===== config.mk =====
export PLATFORM = asap7
export DESIGN_NAME = vram_scanout_flat
export DESIGN_NICKNAME = d
export VERILOG_FILES = /design/src/rtl/vram_scanout_if.sv /design/src/rtl/vram_scanout.sv /design/src/flat_wrapper.sv
export SDC_FILE = /design/constraint.sdc
export NUM_CORES = 1
export LEC_CHECK = 0
export BUFFER_PORTS_ARGS = -buffer_cell BUFx2_ASAP7_75t_R
export CAP_MARGIN = 15
export CORE_MARGIN = 1
export CORE_UTILIZATION = 40
export CORNER = BC
export CTS_CLUSTER_SIZE = 16
export DETAILED_ROUTE_END_ITERATION = 12
export MAX_ROUTING_LAYER = M5
export PLACE_DENSITY_LB_ADDON = 0.3
export REMOVE_ABC_BUFFERS = 1
export SLEW_MARGIN = 25
export SYNTH_ARGS = -nofsm -noshare
export SYNTH_HDL_FRONTEND = slang
export SYNTH_SLANG_ARGS = --single-unit

===== constraint.sdc =====
# times in ps, capacitances in fF
create_clock -name i_clk -period 450 [get_ports i_clk]
set_input_delay 22.5 -clock i_clk [delete_from_list [all_inputs] [get_ports i_clk]]
set_output_delay 22.5 -clock i_clk [all_outputs]
set_load 0.5 [all_outputs]

===== src/rtl/vram_scanout_if.sv =====
// VRAM video-port bundle: read enable and byte address out, read data back.
interface vram_scanout_if #(
    parameter int ADDRESS_WIDTH = 13
);
    logic                     o_mev;
    logic [ADDRESS_WIDTH-1:0] o_adrv;
    logic [7:0]               i_qv;

    modport master (
        output o_mev,
        output o_adrv,
        input  i_qv
    );

    modport slave (
        input  o_mev,
        input  o_adrv,
        output i_qv
    );
endinterface


===== src/rtl/vram_scanout.sv =====
// 16-colour VRAM scanout: raster counters, nibble fetch, palette lookup,
// and sync/DE aligned to the two-cycle pixel pipeline.
module vram_scanout #(
    parameter int WIDTH         = 128,
    parameter int HEIGHT        = 128,
    parameter int SCALE         = 2,
    parameter int H_ACTIVE      = 640,
    parameter int H_FP          = 16,
    parameter int H_SYNC        = 96,
    parameter int H_BP          = 48,
    parameter int V_ACTIVE      = 480,
    parameter int V_FP          = 10,
    parameter int V_SYNC        = 2,
    parameter int V_BP          = 33,
    parameter int SYNC_POL      = 0,
    parameter int ADDRESS_WIDTH = $clog2((WIDTH*HEIGHT+1)/2)
) (
    input  logic                  i_clk,
    input  logic                  i_rst,
    vram_scanout_if.master        vram,
    input  logic                  i_pal_we,
    input  logic [3:0]            i_pal_idx,
    input  logic [23:0]           i_pal_rgb,
    output logic [23:0]           o_rgb,
    output logic                  o_de,
    output logic                  o_hsync,
    output logic                  o_vsync,
    output logic                  o_vblank_start
);

    localparam int H_TOTAL = H_ACTIVE + H_FP + H_SYNC + H_BP;
    localparam int V_TOTAL = V_ACTIVE + V_FP + V_SYNC + V_BP;
    localparam int HW      = $clog2(H_TOTAL);
    localparam int VW      = $clog2(V_TOTAL);
    localparam int SSH     = $clog2(SCALE);
    localparam int IW      = ADDRESS_WIDTH + 1;
    localparam logic SP    = (SYNC_POL != 0);

    logic [HW-1:0] h_q, h_d;
    logic [VW-1:0] v_q, v_d;

    logic                     mev_q, mev_d;
    logic [ADDRESS_WIDTH-1:0] adrv_q, adrv_d;
    logic                     act1_q, act1_d;
    logic                     sel1_q, sel1_d;
    logic                     hs1_q, hs1_d;
    logic                     vs1_q, vs1_d;
    logic                     vb1_q, vb1_d;

    logic [23:0] rgb_q, rgb_d;
    logic        de_q, de_d;
    logic        hs_q, hs_d;
    logic        vs_q, vs_d;
    logic        vb_q, vb_d;

    logic [23:0] pal_q [16];
    logic [23:0] pal_d [16];

    logic [31:0]   hx, vx;
    logic          active, in_img;
    logic [IW-1:0] idx;
    logic [3:0]    nib;

    assign hx = 32'(h_q);
    assign vx = 32'(v_q);

    always_comb begin
        h_d = h_q + 1'b1;
        v_d = v_q;
        if (h_q == HW'(H_TOTAL - 1)) begin
            h_d = '0;
            v_d = (v_q == VW'(V_TOTAL - 1)) ? '0 : v_q + 1'b1;
        end
    end

    // Stage 0: position decode and VRAM address issue
    always_comb begin
        active = (hx < H_ACTIVE) && (vx < V_ACTIVE);
        in_img = active && (hx < WIDTH * SCALE) && (vx < HEIGHT * SCALE);
        idx    = IW'(((vx >> SSH) * WIDTH) + (hx >> SSH));
        mev_d  = in_img;
        adrv_d = in_img ? idx[IW-1:1] : adrv_q;
        act1_d = active;
        sel1_d = idx[0];
        hs1_d  = ((hx >= H_ACTIVE + H_FP) &&
                  (hx <  H_ACTIVE + H_FP + H_SYNC)) ? SP : ~SP;
        vs1_d  = ((vx >= V_ACTIVE + V_FP) &&
                  (vx <  V_ACTIVE + V_FP + V_SYNC)) ? SP : ~SP;
        vb1_d  = (hx == 0) && (vx == V_ACTIVE);
    end

    // Stage 1 -> 2: nibble select and palette lookup
    always_comb begin
        nib   = sel1_q ? vram.i_qv[7:4] : vram.i_qv[3:0];
        rgb_d = mev_q ? pal_q[nib] : 24'h000000;
        de_d  = act1_q;
        hs_d  = hs1_q;
        vs_d  = vs1_q;
        vb_d  = vb1_q;
    end

    always_comb begin
        pal_d = pal_q;
        if (i_pal_we) begin
            pal_d[i_pal_idx] = i_pal_rgb;
        end
    end

    always_ff @(posedge i_clk) begin
        if (i_rst) begin
            h_q    <= '0;
            v_q    <= '0;
            mev_q  <= 1'b0;
            adrv_q <= '0;
            act1_q <= 1'b0;
            sel1_q <= 1'b0;
            hs1_q  <= ~SP;
            vs1_q  <= ~SP;
            vb1_q  <= 1'b0;
            rgb_q  <= 24'h000000;
            de_q   <= 1'b0;
            hs_q   <= ~SP;
            vs_q   <= ~SP;
            vb_q   <= 1'b0;
            for (int i = 0; i < 16; i++) begin
                pal_q[i] <= {3{8'(i * 17)}};
            end
        end else begin
            h_q    <= h_d;
            v_q    <= v_d;
            mev_q  <= mev_d;
            adrv_q <= adrv_d;
            act1_q <= act1_d;
            sel1_q <= sel1_d;
            hs1_q  <= hs1_d;
            vs1_q  <= vs1_d;
            vb1_q  <= vb1_d;
            rgb_q  <= rgb_d;
            de_q   <= de_d;
            hs_q   <= hs_d;
            vs_q   <= vs_d;
            vb_q   <= vb_d;
            pal_q  <= pal_d;
        end
    end

    assign vram.o_mev     = mev_q;
    assign vram.o_adrv    = adrv_q;
    assign o_rgb          = rgb_q;
    assign o_de           = de_q;
    assign o_hsync        = hs_q;
    assign o_vsync        = vs_q;
    assign o_vblank_start = vb_q;

endmodule


===== src/flat_wrapper.sv =====
// flat-port wrapper written by rule: the top's interface ports become plain ports
module vram_scanout_flat 
#(
    parameter int WIDTH         = 128,
    parameter int HEIGHT        = 128,
    parameter int SCALE         = 2,
    parameter int H_ACTIVE      = 640,
    parameter int H_FP          = 16,
    parameter int H_SYNC        = 96,
    parameter int H_BP          = 48,
    parameter int V_ACTIVE      = 480,
    parameter int V_FP          = 10,
    parameter int V_SYNC        = 2,
    parameter int V_BP          = 33,
    parameter int SYNC_POL      = 0,
    parameter int ADDRESS_WIDTH = $clog2((WIDTH*HEIGHT+1)/2)
)
  (i_clk, i_rst, i_pal_we, i_pal_idx, i_pal_rgb, o_rgb, o_de, o_hsync, o_vsync, o_vblank_start, vram_o_mev, vram_o_adrv, vram_i_qv);
  vram_scanout_if #(.ADDRESS_WIDTH(ADDRESS_WIDTH)) vram_i ();
  input  logic i_clk;
  input  logic i_rst;
  input  logic i_pal_we;
  input  logic [3:0] i_pal_idx;
  input  logic [23:0] i_pal_rgb;
  output logic [23:0] o_rgb;
  output logic o_de;
  output logic o_hsync;
  output logic o_vsync;
  output logic o_vblank_start;
  output wire logic [$bits(vram_i.o_mev)-1:0] vram_o_mev;
  output wire logic [$bits(vram_i.o_adrv)-1:0] vram_o_adrv;
  input wire logic [$bits(vram_i.i_qv)-1:0] vram_i_qv;
  assign vram_o_mev = vram_i.o_mev;
  assign vram_o_adrv = vram_i.o_adrv;
  assign vram_i.i_qv = vram_i_qv;
  vram_scanout #(.WIDTH(WIDTH), .HEIGHT(HEIGHT), .SCALE(SCALE), .H_ACTIVE(H_ACTIVE), .H_FP(H_FP), .H_SYNC(H_SYNC), .H_BP(H_BP), .V_ACTIVE(V_ACTIVE), .V_FP(V_FP), .V_SYNC(V_SYNC), .V_BP(V_BP), .SYNC_POL(SYNC_POL), .ADDRESS_WIDTH(ADDRESS_WIDTH)) u_core (.i_clk(i_clk), .i_rst(i_rst), .vram(vram_i), .i_pal_we(i_pal_we), .i_pal_idx(i_pal_idx), .i_pal_rgb(i_pal_rgb), .o_rgb(o_rgb), .o_de(o_de), .o_hsync(o_hsync), .o_vsync(o_vsync), .o_vblank_start(o_vblank_start));
endmodule

# Yosys cells after proc, flatten, opt, wreduce, memory -nomap -nowiden
# Index checks and enable logic that the tools add are counted.
[word_totals]
wordCells = 70
reg_bits = 451
out_inout_bits = 42
inputBits = 39
[classes]
addsub = 3
eq_ne = 3
n_bitwise = 3
order_cmp = 11
mux = 10
reduce_logical = 10
[op_table]
columns = ["cell", "n"]
rows = [
  ["384-bit bitwise mux", 1],
  ["24-bit binary-select mux with 4-bit select", 1],
  ["24-bit demux with 4-bit select", 1],
  ["24-bit 2-to-1 mux", 3],
  ["10-bit by 9-bit < comparator with 1-bit output, second input constant", 4],
  ["32-bit zero test", 1],
  ["10-bit by 1-bit adder with 10-bit output, second input constant", 2],
  ["10-bit equality test, second input constant", 2],
  ["10-bit < comparator, second input constant", 2],
  ["14-bit by 9-bit adder with 14-bit output", 1],
  ["10-bit by 9-bit equality test with 1-bit output, second input constant", 1],
  ["10-bit greater-or-equal comparator, second input constant", 1],
  ["10-bit by 9-bit greater-or-equal comparator with 1-bit output, second input constant", 1],
  ["5-bit greater-or-equal comparator, second input constant", 2],
  ["10-bit 2-to-1 mux", 1],
  ["4-bit NOT with 5-bit output", 2],
  ["1-bit logical AND", 7],
  ["5-bit by 1-bit < comparator with 1-bit output, second input constant", 1],
  ["4-bit 2-to-1 mux", 1],
  ["2-bit OR reduction", 2],
  ["1-bit 2-to-1 mux", 2],
  ["1-bit NOT", 1],
]

# Logic depth before layout (Yosys ltp)
# Gate-level depths: netlist (run 1).
[logic_depth]
depth_word = 6
ltp_mapped = 9

# Worst setup path after synthesis (run 1)
# Ideal clock, no wire load.
[synth_timing]
kind = "register to register"
start = "register u_core.h_q[4]"
end = "register u_core.v_q[7]"
t_arrival_ps = 213.8
path_stages_with_launch = 6
slack_ps = 221.3
t_required_ps = 435.1
n_path_buf = 0
period_less_slack_ps = 228.7
cell_sequence = "DFFHQNx1 > OR5x1 > OR5x1 > OR3x1 > XOR2x2 > AND2x4"
[synth_between]
elab_chain_cells = 1
[synth_lines]
columns = ["element", "line_no", "rtl"]
rows = [
  ["start, declared", "vram_scanout.sv:39", "logic [HW-1:0] h_q, h_d;"],
  ["start signal, assigned", "vram_scanout.sv:111", "h_q <= '0;"],
  ["start signal, assigned", "vram_scanout.sv:129", "h_q <= h_d;"],
  ["10-bit equality test", "vram_scanout.sv:70", "if (h_q == HW'(H_TOTAL - 1)) begin"],
  ["end signal, assigned", "vram_scanout.sv:130", "v_q <= v_d;"],
  ["end, declared", "vram_scanout.sv:40", "logic [VW-1:0] v_q, v_d;"],
]
# No other way between the ends.
# A chain may end at the register's enable or synchronous reset.

# Worst setup path after layout (run 1)
[layout_timing]
start = "register u_core.sel1_q"
end = "register u_core.rgb_q[19] (netlist: u_core.o_rgb[19])"
[layout_between]
elab_chain_cells = 5
[layout_lines]
columns = ["element", "line_no", "rtl"]
rows = [
  ["start, declared", "vram_scanout.sv:45", "logic sel1_q, sel1_d;"],
  ["start signal, assigned", "vram_scanout.sv:134", "sel1_q <= sel1_d;"],
  ["4-bit 2-to-1 mux", "vram_scanout.sv:94", "nib = sel1_q ? vram.i_qv[7:4] : vram.i_qv[3:0];"],
  ["4-bit NOT with 5-bit output (not written as such)", "vram_scanout.sv:95", "rgb_d = mev_q ? pal_q[nib] : 24'h000000;"],
  ["24-bit binary-select mux with 4-bit select", "vram_scanout.sv:95", ""],
  ["24-bit 2-to-1 mux (not written as such) (2 in a row)", "vram_scanout.sv:95", ""],
  ["end signal, assigned", "vram_scanout.sv:138", "rgb_q <= rgb_d;"],
  ["end, declared", "vram_scanout.sv:50", "logic [23:0] rgb_q, rgb_d;"],
]
# No other way between the ends. The select of a mux whose other input is x is not followed.

==> results of run 1 <==
## area by class of cell
| cell class | count | area share, % |
|---|---|---|
| Clock buffer | 41 | 3.289 |
| Clock inverter | 3 | 0.2631 |
| Inverter | 64 | 0.8360 |
| Multi-Input combinational cell | 1624 | 50.60 |
| Sequential cell | 451 | 38.29 |
| Tap cell | 263 | 2.232 |
| Timing Repair Buffer | 186 | 4.490 |
## worst max-delay path by stage
stage                     slack [ps]     startpoint  cells past startpoint           endpoint
after global placement           170   i_pal_idx[1]                      7  u_core.pal_q[293]
after detailed placement         171   i_pal_idx[1]                      7  u_core.pal_q[293]
after global routing             153  u_core.sel1_q                      6   u_core.o_rgb[18]
after CTS                        182  u_core.sel1_q                      6   u_core.o_rgb[15]
final                             59  u_core.sel1_q                      5   u_core.o_rgb[19]
after floorplan                -1185  u_core.sel1_q                      4    u_core.o_rgb[6]
## what timing repair did
| item | in CTS | in global routing |
|---|---|---|
| resized for setup | 0 | 0 |
| hold endpoints to repair | 384 | 0 |
| hold buffers | 67 | 0 |
## flip-flops by register name, summed over array words and instances (netlist names), 10 cells and up
name and cells:
u_core.pal_q 384, u_core.o_rgb 24, u_core.vram.o_adrv 13, u_core.h_q 10, u_core.v_q 10
## metal layers
layer  vias to the layer above  routed length (µm)
M1                        8468                   -
M2                       13180                3336
M3                        1409                3792
M4                         130                 697
M5                           0                 124
M6                           0                   0
M7                           -                   0
## worst max-delay path: cells and delay by family, from the launching register on
kind            cells  cell delay, ps
compound gates      3             111
buf+inv             1              28
simple gates        1              17
flops               1              60
## where the power goes
part	total [mW]	internal (mW)	switching, mW
Combinational	0.454	0.197	0.257
Sequential	1.58	1.56	0.0221
Clock	1.30	0.713	0.585
## cells by family after synthesis
family	Yosys count	synth area share [%]
AOI/OAI and AO/OA	827	31.18
buffers and inverters	346	7.208
DFF	451	39.99
adders and majority gates	1	0.06206
and+or+nand+nor	787	21.12
xor gates and xnor gates	9	0.4389
## placed cells by master, fill, tap and decap left out, types with 2 or more instances in the layout
master      n
XOR2x2      5
DFFHQNx1  450
AND5x1      3
BUFx16f    30
BUFx6f     16
NAND2x1   407
BUFx3      23
INVx1      61
BUFx2     151
AOI21x1     4
OAI21x1     9
BUFx8       5
AO21x1    199
OR4x1       8
OR5x1       4
AND2x4      2
NAND2x2     3
AOI211x1  191
AND3x1     22
OA21x2      3
BUFx24      2
NOR2x1      7
AND4x1      3
AND2x2     15
AO33x2     24
OA211x2   394
INVx3       2
OR2x2     198
XNOR2x2     4
OR3x1     113
## stage by stage
stage | utilization [%] | std cells | TNS [ps] | hold WS [ps]
3_5_place_dp | 40.24 | 2521 | 0 | 31.55
5_1_grt | 42.34 | 2632 | 0 | 1.100
4_1_cts | 42.34 | 2632 | 0 | 0.1089
2_1_floorplan | - | 2139 | -28402 | 17.23
3_3_place_gp | 40.22 | 2520 | 0 | 31.04
6_report | 42.34 | 2632 | 0 | 4.225
==> flow_metrics.tcl, run 1 <==
set metrics [dict create \
    max-clock-path-buffers 3 \
    crit_fanout 118 \
    multi_input_area_um2 173.9 \
    num_antenna_cells 0 \
    endpoint_required_time_on_the_critical_path_ps 508 \
    clkSlewWorstSetupHoldPaths_ps 11 \
    fin_ws_ps 58.63 \
    netlist.top_cell.by_area "DFFHQNx1" \
    grt_first_pass_wirelength_um 12000 \
    drt_iter0_drc 567 \
    grt-ovfl-total 0 \
    worst_clock_skew_ps 6.274 \
    period_minus_slack_ps 391.4 \
    dr_total_vias 23190 \
    tritoncts "done" \
    outcome "finished, violations left" \
    gp_routability_congestion 0.5921 \
    area_grow_syn2layout_pct 4.464 \
    arrival_time_worst_endpoint_ps 449 \
    post-cts-setup-buffer-count 0 \
    fillerInstances 3735 \
    wl_um 7950 \
    r2r-start "u_core.sel1_q" \
    worst_hold_path.num_cells 3 \
    final_layout_size_suffix_gt1_share_pct 37.32 \
    die_outline_area_um2 940.9 \
    cts_root_buffer "BUFx8" \
    timing.hold.worst.class "in2reg" \
    max-vdd-ir-drop_uv 3382 \
    grt_usage_pct 13.04 \
    io_buffer_count 80 \
    grtUsagem2_pct 25.69 \
    use_m4_pct 1.635 \
    num_io_pins 81 \
    timing_max_transition_violations_final 82 \
    cts_inserted_buffers 34 \
    synth_seq_area_share_pct 39.99 \
    synth-warning-count 1 \
    place_worst_setup_slack_ps 171.1 \
    count_leader_synth "DFFHQNx1" \
    power_mw 3.334 \
    setup.worst_path.end_class "register" \
    max_clock_freq_mhz 2555 \
    regArea_um2 131.5 \
    detailed_place.area_um2 326.5 \
    die_y_um 30.67 \
    timing_worst_setup_path_type "reg2reg" \
    worstHoldEndpoint "u_core.pal_q[261]" \
    detailed_place_hpwl_um 3889 \
    detailedRoute.firstPassIterationCount 6 \
    netlist-cell-type-count 32 \
    timing.reg2reg.setup_slack_ps 59 \
    avg_inst_size_synth_um2 0.1358 \
    chipWidth_um 30.67 \
    postRouteAntennaNets 0 \
    global_route.peak_usage_layer "M2" \
    grt_pass1_vias 20780 \
    floorplan_core_area_um2 811.4 \
    rsz0062_at_grt "false" \
    drv.max_cap_violation_count 0 \
    synth_area_um2 328.9 \
    worst_path_slowest_cell "OA211x2" \
    setup_viol_count_final 0 \
    power.density_nw_per_um2 9704 \
    worst_path_largest_cell_delay_ps 78 \
    hold_viol 0 \
    start_util_pct 40.53 \
    numClockSinks 451 \
    yosys-top-cells-count "DFFHQNx1, NAND2x1, OA211x2, BUFx2, AO21x1" \
    wl_per_cell_um 3.021 \
    via_cell_ratio 8.810 \
    timing.final.crit_share_pct 86.97 \
    rr_endpoint "u_core.o_rgb[19]" \
    drc 0 \
    violations "max-slew violations" \
    maximum_number_of_pins_on_one_net_before_global_route_repair 192 \
    worst_hold_startpoint "i_pal_rgb[21]" \
    critical_path.cell_chain "BUFx6f > OA211x2 > AOI211x1 > OR3x1 > AO33x2" \
    stdcell_area_um2 343.6 \
    final_nets 2401 \
    post_synth_inst_count 2421 \
    latest_clock_arrival_within_the_worst_skew_pair_ps 71 \
    ys_top_cells_by_area "DFFHQNx1, OA211x2, NAND2x1" \
    synth_seq_cells 451 \
    path_depth_of_the_worst_reg2reg_path 5 \
    globalRoutem3Util_pct 19.92 \
    synth_top_area_share_pct 39.99 \
    async_reset_ff_share_pct 0 \
    worst_setup_path_start_kind "register" \
    cts_htree_levels 2 \
    fp-row-count 105 \
    power_leakage_nw 211.9 \
    worst_pin_slew_ps 517.6 \
    timing.max_slew.rel_slack_pct -61.74 \
    synth_ff_type "DFFHQNx1" \
]
Note: power is estimated with default switching activity, not from simulation.
==> run 2, diff against run 1 <==
==> constraint.sdc (replaced) <==
# times in ps, capacitances in fF
create_clock -name i_clk -period 490 [get_ports i_clk]
set_input_delay 24.5 -clock i_clk [delete_from_list [all_inputs] [get_ports i_clk]]
set_output_delay 24.5 -clock i_clk [all_outputs]
set_load 0.5 [all_outputs]
==> flow_metrics.tcl, run 2 (synthesized netlist as in run 1, its figures left out) <==
set metrics [dict create \
    outcome "finished clean" \
    timing.hold.worst.class "in2reg" \
    latest_clock_arrival_within_the_worst_skew_pair_ps 72 \
    layout_common_cells "DFFHQNx1, NAND2x1, OA211x2" \
    global_route.peak_usage_layer "M2" \
    power_leakage_nw 210.1 \
    power.density_nw_per_um2 8943 \
    cts_htree_levels 2 \
    arrival_time_worst_endpoint_ps 434 \
    period_minus_slack_ps 376.1 \
    final_common_cell "DFFHQNx1" \
    wl_um 7975 \
    clkSlewWorstSetupHoldPaths_ps 12 \
    postRouteAntennaNets 0 \
    final_layout_size_suffix_gt1_share_pct 36.78 \
    drc 0 \
    drv.max_cap_violation_count 0 \
    final_nets 2381 \
    detailed_place_hpwl_um 3831 \
    timing.final.crit_share_pct 76.75 \
    dr_total_vias 23290 \
    max-clock-path-buffers 3 \
    timing_worst_setup_path_type "reg2reg" \
    gp_routability_congestion 0.5804 \
    via_cell_ratio 8.918 \
    numClockSinks 451 \
    grt_usage_pct 12.93 \
    worst_pin_slew_ps 270.3 \
    num_antenna_cells 0 \
    max_clock_freq_mhz 2659 \
    timing.reg2reg.setup_slack_ps 114 \
    grt-ovfl-total 0 \
    worst_clock_skew_ps 7.240 \
    area_grow_syn2layout_pct 3.861 \
    final_cell_count_no_fill 2612 \
    detailedRoute.firstPassIterationCount 6 \
    post-cts-setup-buffer-count 0 \
    timing.max_slew.rel_slack_pct 15.52 \
    die_outline_area_um2 940.9 \
    fillerInstances 3734 \
    cts_root_buffer "BUFx8" \
    cts_inserted_buffers 34 \
    timing_max_transition_violations_final 0 \
    post-place-cells 2517 \
    multi_input_area_um2 173.9 \
    grtUsagem2_pct 24.84 \
    use_m4_pct 1.856 \
    grt_first_pass_wirelength_um 11950 \
    flip_flop_count_of_the_largest_register_all_copies_and_words_added 384 \
    grt_pass1_vias 21060 \
    start_util_pct 40.53 \
    maximum_number_of_pins_on_one_net_before_global_route_repair 192 \
    drt_iter0_drc 562 \
    setup.worst_path.end_class "register" \
    hold_viol 0 \
    setup_viol_count_final 0 \
    crit_fanout 191 \
    rsz0062_at_grt "false" \
    wl_per_cell_um 3.053 \
    die_y_um 30.67 \
    endpoint_required_time_on_the_critical_path_ps 548 \
    chipWidth_um 30.67 \
    cts_repair_resize_count 0 \
    fp-row-count 105 \
    num_io_pins 81 \
    io_buffer_count 80 \
    tritoncts "done" \
    globalRoutem3Util_pct 20.23 \
    post_layout_util_pct 42.10 \
    worst_setup_path_start_kind "register" \
    regArea_um2 131.5 \
    largest_register "u_core.pal_q" \
    floorplan_core_area_um2 811.4 \
    max-vdd-ir-drop_uv 3110 \
]
run 2: worst max-delay path, cell delays in order (launching register included):
cell      delay (ps)
DFFHQNx3          52
BUFx6f            31
NAND2x2           14
BUFx6f            42
OA211x2           79
AOI211x1          12
OR3x1             17
AO33x2            22
run 2: cell type report:
cell class / instances / area share (%)
Clock buffer: 41 / 3.308
Inverter: 64 / 0.8409
Tap cell: 263 / 2.245
Sequential cell: 451 / 38.51
Timing Repair Buffer: 166 / 3.935
Multi-Input combinational cell: 1624 / 50.90
Clock inverter: 3 / 0.2646
run 2: per-layer routing:
metal,routed length (µm),up-vias,share of wire [%]
M7,0,-,0
M6,0,0,0
M5,104,0,1.3
M4,717,103,9.0
M3,3885,1463,49
M2,3268,13300,41
M1,-,8428,-
run 2: final timing paths:
path	start	endpoint	cells after the start
worst max-delay path	u_core.sel1_q	u_core.o_rgb[2]	7
worst max register to register	u_core.sel1_q	u_core.o_rgb[2]	7
worst min-delay path	i_pal_rgb[16]	u_core.pal_q[232]	3
worst min register to register	u_core.vs1_q	u_core.o_vsync	1
run 2: timing repair:
action                     4_1_cts  5_1_grt
hold buffers                    51        0
setup endpoints to repair        0        0
hold endpoints to repair       377        0
run 2: metrics by stage:
stage	power (mW)	area [µm²]	TNS, ps	hold WS, ps	setup slack [ps]
global route	3.116	341.6	0	0.8203	138.6
floorplan	1.842	308.0	-27442	19.23	-1145
detailed placement	1.893	325.7	0	31.02	154.7
CTS	3.057	341.6	0	0.02244	155.8
global placement	1.890	325.7	0	31.02	154.4
finish	3.055	341.6	0	3.567	113.9
run 2: power by group:
part	switching, mW	total (mW)	internal (mW)
clock network	0.535	1.19	0.654
logic	0.236	0.412	0.177
registers	0.0206	1.45	1.43
==> run 3, diff against run 2 <==
--- a/config.mk
+++ b/config.mk
@@ -5,6 +5,7 @@
 export SDC_FILE = /design/constraint.sdc
 export NUM_CORES = 1
 export LEC_CHECK = 0
+export ABC_AREA = 1
 export BUFFER_PORTS_ARGS = -buffer_cell BUFx2_ASAP7_75t_R
 export CAP_MARGIN = 15
 export CORE_MARGIN = 1
==> constraint.sdc (replaced) <==
# times in ps, capacitances in fF
create_clock -name i_clk -period 360 [get_ports i_clk]
set_input_delay 18 -clock i_clk [delete_from_list [all_inputs] [get_ports i_clk]]
set_output_delay 18 -clock i_clk [all_outputs]
set_load 0.5 [all_outputs]
==> flow_metrics.tcl, run 3 <==
set metrics [dict create \
    post_synth_inst_count 2580 \
    final_nets 2628 \
    avg_inst_size_synth_um2 0.1336 \
    timing_worst_setup_path_type "reg2reg" \
    clkSlewWorstSetupHoldPaths_ps 12 \
    ys_top_cells_by_area "DFFHQNx1, AOI21x1, OAI21x1" \
    detailed_place_hpwl_um 5220 \
    num_antenna_cells 0 \
    outcome "finished clean" \
    count_leader_synth "AOI21x1" \
    worst_setup_path_start_kind "register" \
    detailedRoute.firstPassIterationCount 4 \
    worst_clock_skew_ps 6.610 \
    p_seq_share_pct 46.6 \
    numClockSinks 451 \
    power.density_nw_per_um2 11750 \
    max-vdd-ir-drop_uv 4050 \
    hold_viol 0 \
    synth_top_area_share_pct 38.15 \
    clock_power_share_pct 37.1 \
    synth_area_um2 344.7 \
    area_grow_syn2layout_pct 5.739 \
    io_buffer_count 80 \
    postRouteAntennaNets 0 \
    final_common_cell "AOI21x1" \
    chipWidth_um 31.36 \
    latest_clock_arrival_within_the_worst_skew_pair_ps 71 \
    start_util_pct 40.32 \
    wl_um 8788 \
    cts_root_buffer "BUFx8" \
    power.switching_fraction_pct 27.79 \
    synth-warning-count 1 \
    endpoint_required_time_on_the_critical_path_ps 423 \
    synth_seq_area_share_pct 38.15 \
    via_cell_ratio 8.555 \
    timing_max_transition_violations_final 0 \
    period_minus_slack_ps 295.9 \
    floorplan_core_area_um2 855.0 \
    timing.max_slew.rel_slack_pct 38.92 \
    rsz0062_at_grt "false" \
    yosys-top-cells-count "AOI21x1, DFFHQNx1, OAI21x1, AO21x1, BUFx2" \
    synth_ff_type "DFFHQNx1" \
    max_clock_freq_mhz 3379 \
    crit_fanout 66 \
    arrival_time_worst_endpoint_ps 359 \
    num_io_pins 81 \
    flip_flop_count_of_the_largest_register_all_copies_and_words_added 384 \
    wl_per_cell_um 3.072 \
    dr_total_vias 24480 \
    die_outline_area_um2 983.2 \
    synth_seq_cells 451 \
    timing.hold.worst.class "in2reg" \
    power_mw 4.282 \
    switching_power_mw 1.190 \
    netlist.top_cell.by_area "DFFHQNx1" \
    async_reset_ff_share_pct 0 \
    setup_viol_count_final 0 \
    max-clock-path-buffers 3 \
    tritoncts "done" \
    maximum_number_of_pins_on_one_net_before_global_route_repair 97 \
    netlist-cell-type-count 29 \
    gp_routability_congestion 0.6058 \
    grt_usage_pct 13.77 \
    grt-ovfl-total 0 \
    drc 0 \
    timing.final.crit_share_pct 82.20 \
    grt_first_pass_wirelength_um 13230 \
    power_leakage_nw 207.4 \
    largest_register "u_core.pal_q" \
    fp-row-count 108 \
    grt_pass1_vias 22210 \
    worst_pin_slew_ps 195.4 \
    intPower_mw 3.092 \
    setup.worst_path.end_class "register" \
    drt_iter0_drc 429 \
    fillerInstances 4015 \
    layout_common_cells "AOI21x1, DFFHQNx1, OAI21x1" \
    cts_inserted_buffers 34 \
    pwr-share-comb_pct 16.3 \
    drv.max_cap_violation_count 0 \
    cts_htree_levels 2 \
    die_y_um 31.36 \
    final_layout_size_suffix_gt1_share_pct 21.66 \
    post_layout_util_pct 42.63 \
]
==> run 3: changes by cell type in the layout (fill, tap and decap cells not counted), moves of 24 or more <==
cell      previous run  this run
AOI21x1              4       641
OAI21x1              9       397
OA211x2            394        67
NAND2x1            407        95
OR2x2              198         0
AOI211x1           191         0
OA21x2               3       170
OR3x1              113         2
INVx1               61       153
BUFx3               22        51
AO21x1             199       224
NOR2x1               7        32
AO33x2              24         0
==> run 3: through the flow <==
step / cell area, µm² / worst slack [ps] / hold slack, ps / cells / setup TNS (ps)
6_report: 364.5 / 64.07 / 4.436 / 2861 / 0
5_1_grt: 364.5 / 55.11 / 2.099 / 2861 / 0
4_1_cts: 364.5 / 81.87 / 0.2252 / 2861 / 0
3_5_place_dp: 347.4 / 91.19 / 31.46 / 2747 / 0
3_3_place_gp: 347.4 / 94.30 / 31.07 / 2747 / 0
2_1_floorplan: 323.5 / -503.7 / 12.73 / 2314 / -12089
==> run 3: power groups by stage <==
stage	Sequential (mW)	Combinational [mW]	Clock, mW
2_1_floorplan	2.05	0.823	0
3_3_place_gp	2.05	0.672	0
3_5_place_dp	2.05	0.676	0
4_1_cts	2.00	0.692	1.59
5_1_grt	1.99	0.729	1.65
6_report	1.99	0.699	1.59
==> run 3: area by class of cell <==
class / count / area [µm²] / area share (%)
sequential: 451 / 131.5 / 36.08
inverter: 166 / 7.509 / 2.060
tap: 271 / 7.902 / 2.168
clock inverter: 1 / 0.4082 / 0.1120
timing repair buffer: 238 / 21.30 / 5.844
clock buffer: 37 / 11.14 / 3.056
multi-input combinational: 1697 / 184.7 / 50.68
==> run 3: per-layer routing <==
| metal | global-route usage [%] | vias to the layer above | wire length, µm |
|---|---|---|---|
| M6 | - | 0 | 0 |
| M4 | 1.569 | 148 | 683 |
| M7 | - | - | 0 |
| M5 | 1.647 | 0 | 174 |
| M2 | 25.99 | 13970 | 3572 |
| M3 | 22.00 | 1419 | 4357 |
| M1 | - | 8940 | - |
==> run 3: worst max-delay path: stages (launching register included) <==
cell	delay [ps]
DFFHQNx1	71
NAND2x2	50
BUFx24	39
AOI21x1	22
OAI21x1	16
AOI21x1	12
OAI21x1	16
AOI21x1	10
==> run 3: path summary, 6_finish.rpt <==
check | startpoint | endpoint | slack [ps] | cells past startpoint
min | i_pal_rgb[13] | u_core.pal_q[205] | 4 | 5
max reg2reg | u_core.sel1_q | u_core.o_rgb[18] | 64 | 7
min reg2reg | u_core.vs1_q | u_core.o_vsync | 32 | 1
max | u_core.sel1_q | u_core.o_rgb[18] | 64 | 7
==> run 3: what timing repair did <==
item / in CTS / in global routing
endpoints found under the hold margin: 177 / 0
resized for setup: 0 / 0
setup buffers: 0 / 0
hold buffers: 76 / 0
==> run 3: kinds of logic after synthesis <==
kind of cell	Yosys count	share of synthesized area (%)
xor+xnor	9	0.4187
fa+ha+maj	1	0.05921
compound gates	1501	48.21
flops	451	38.15
buf+inv	432	8.311
simple gates	186	4.855
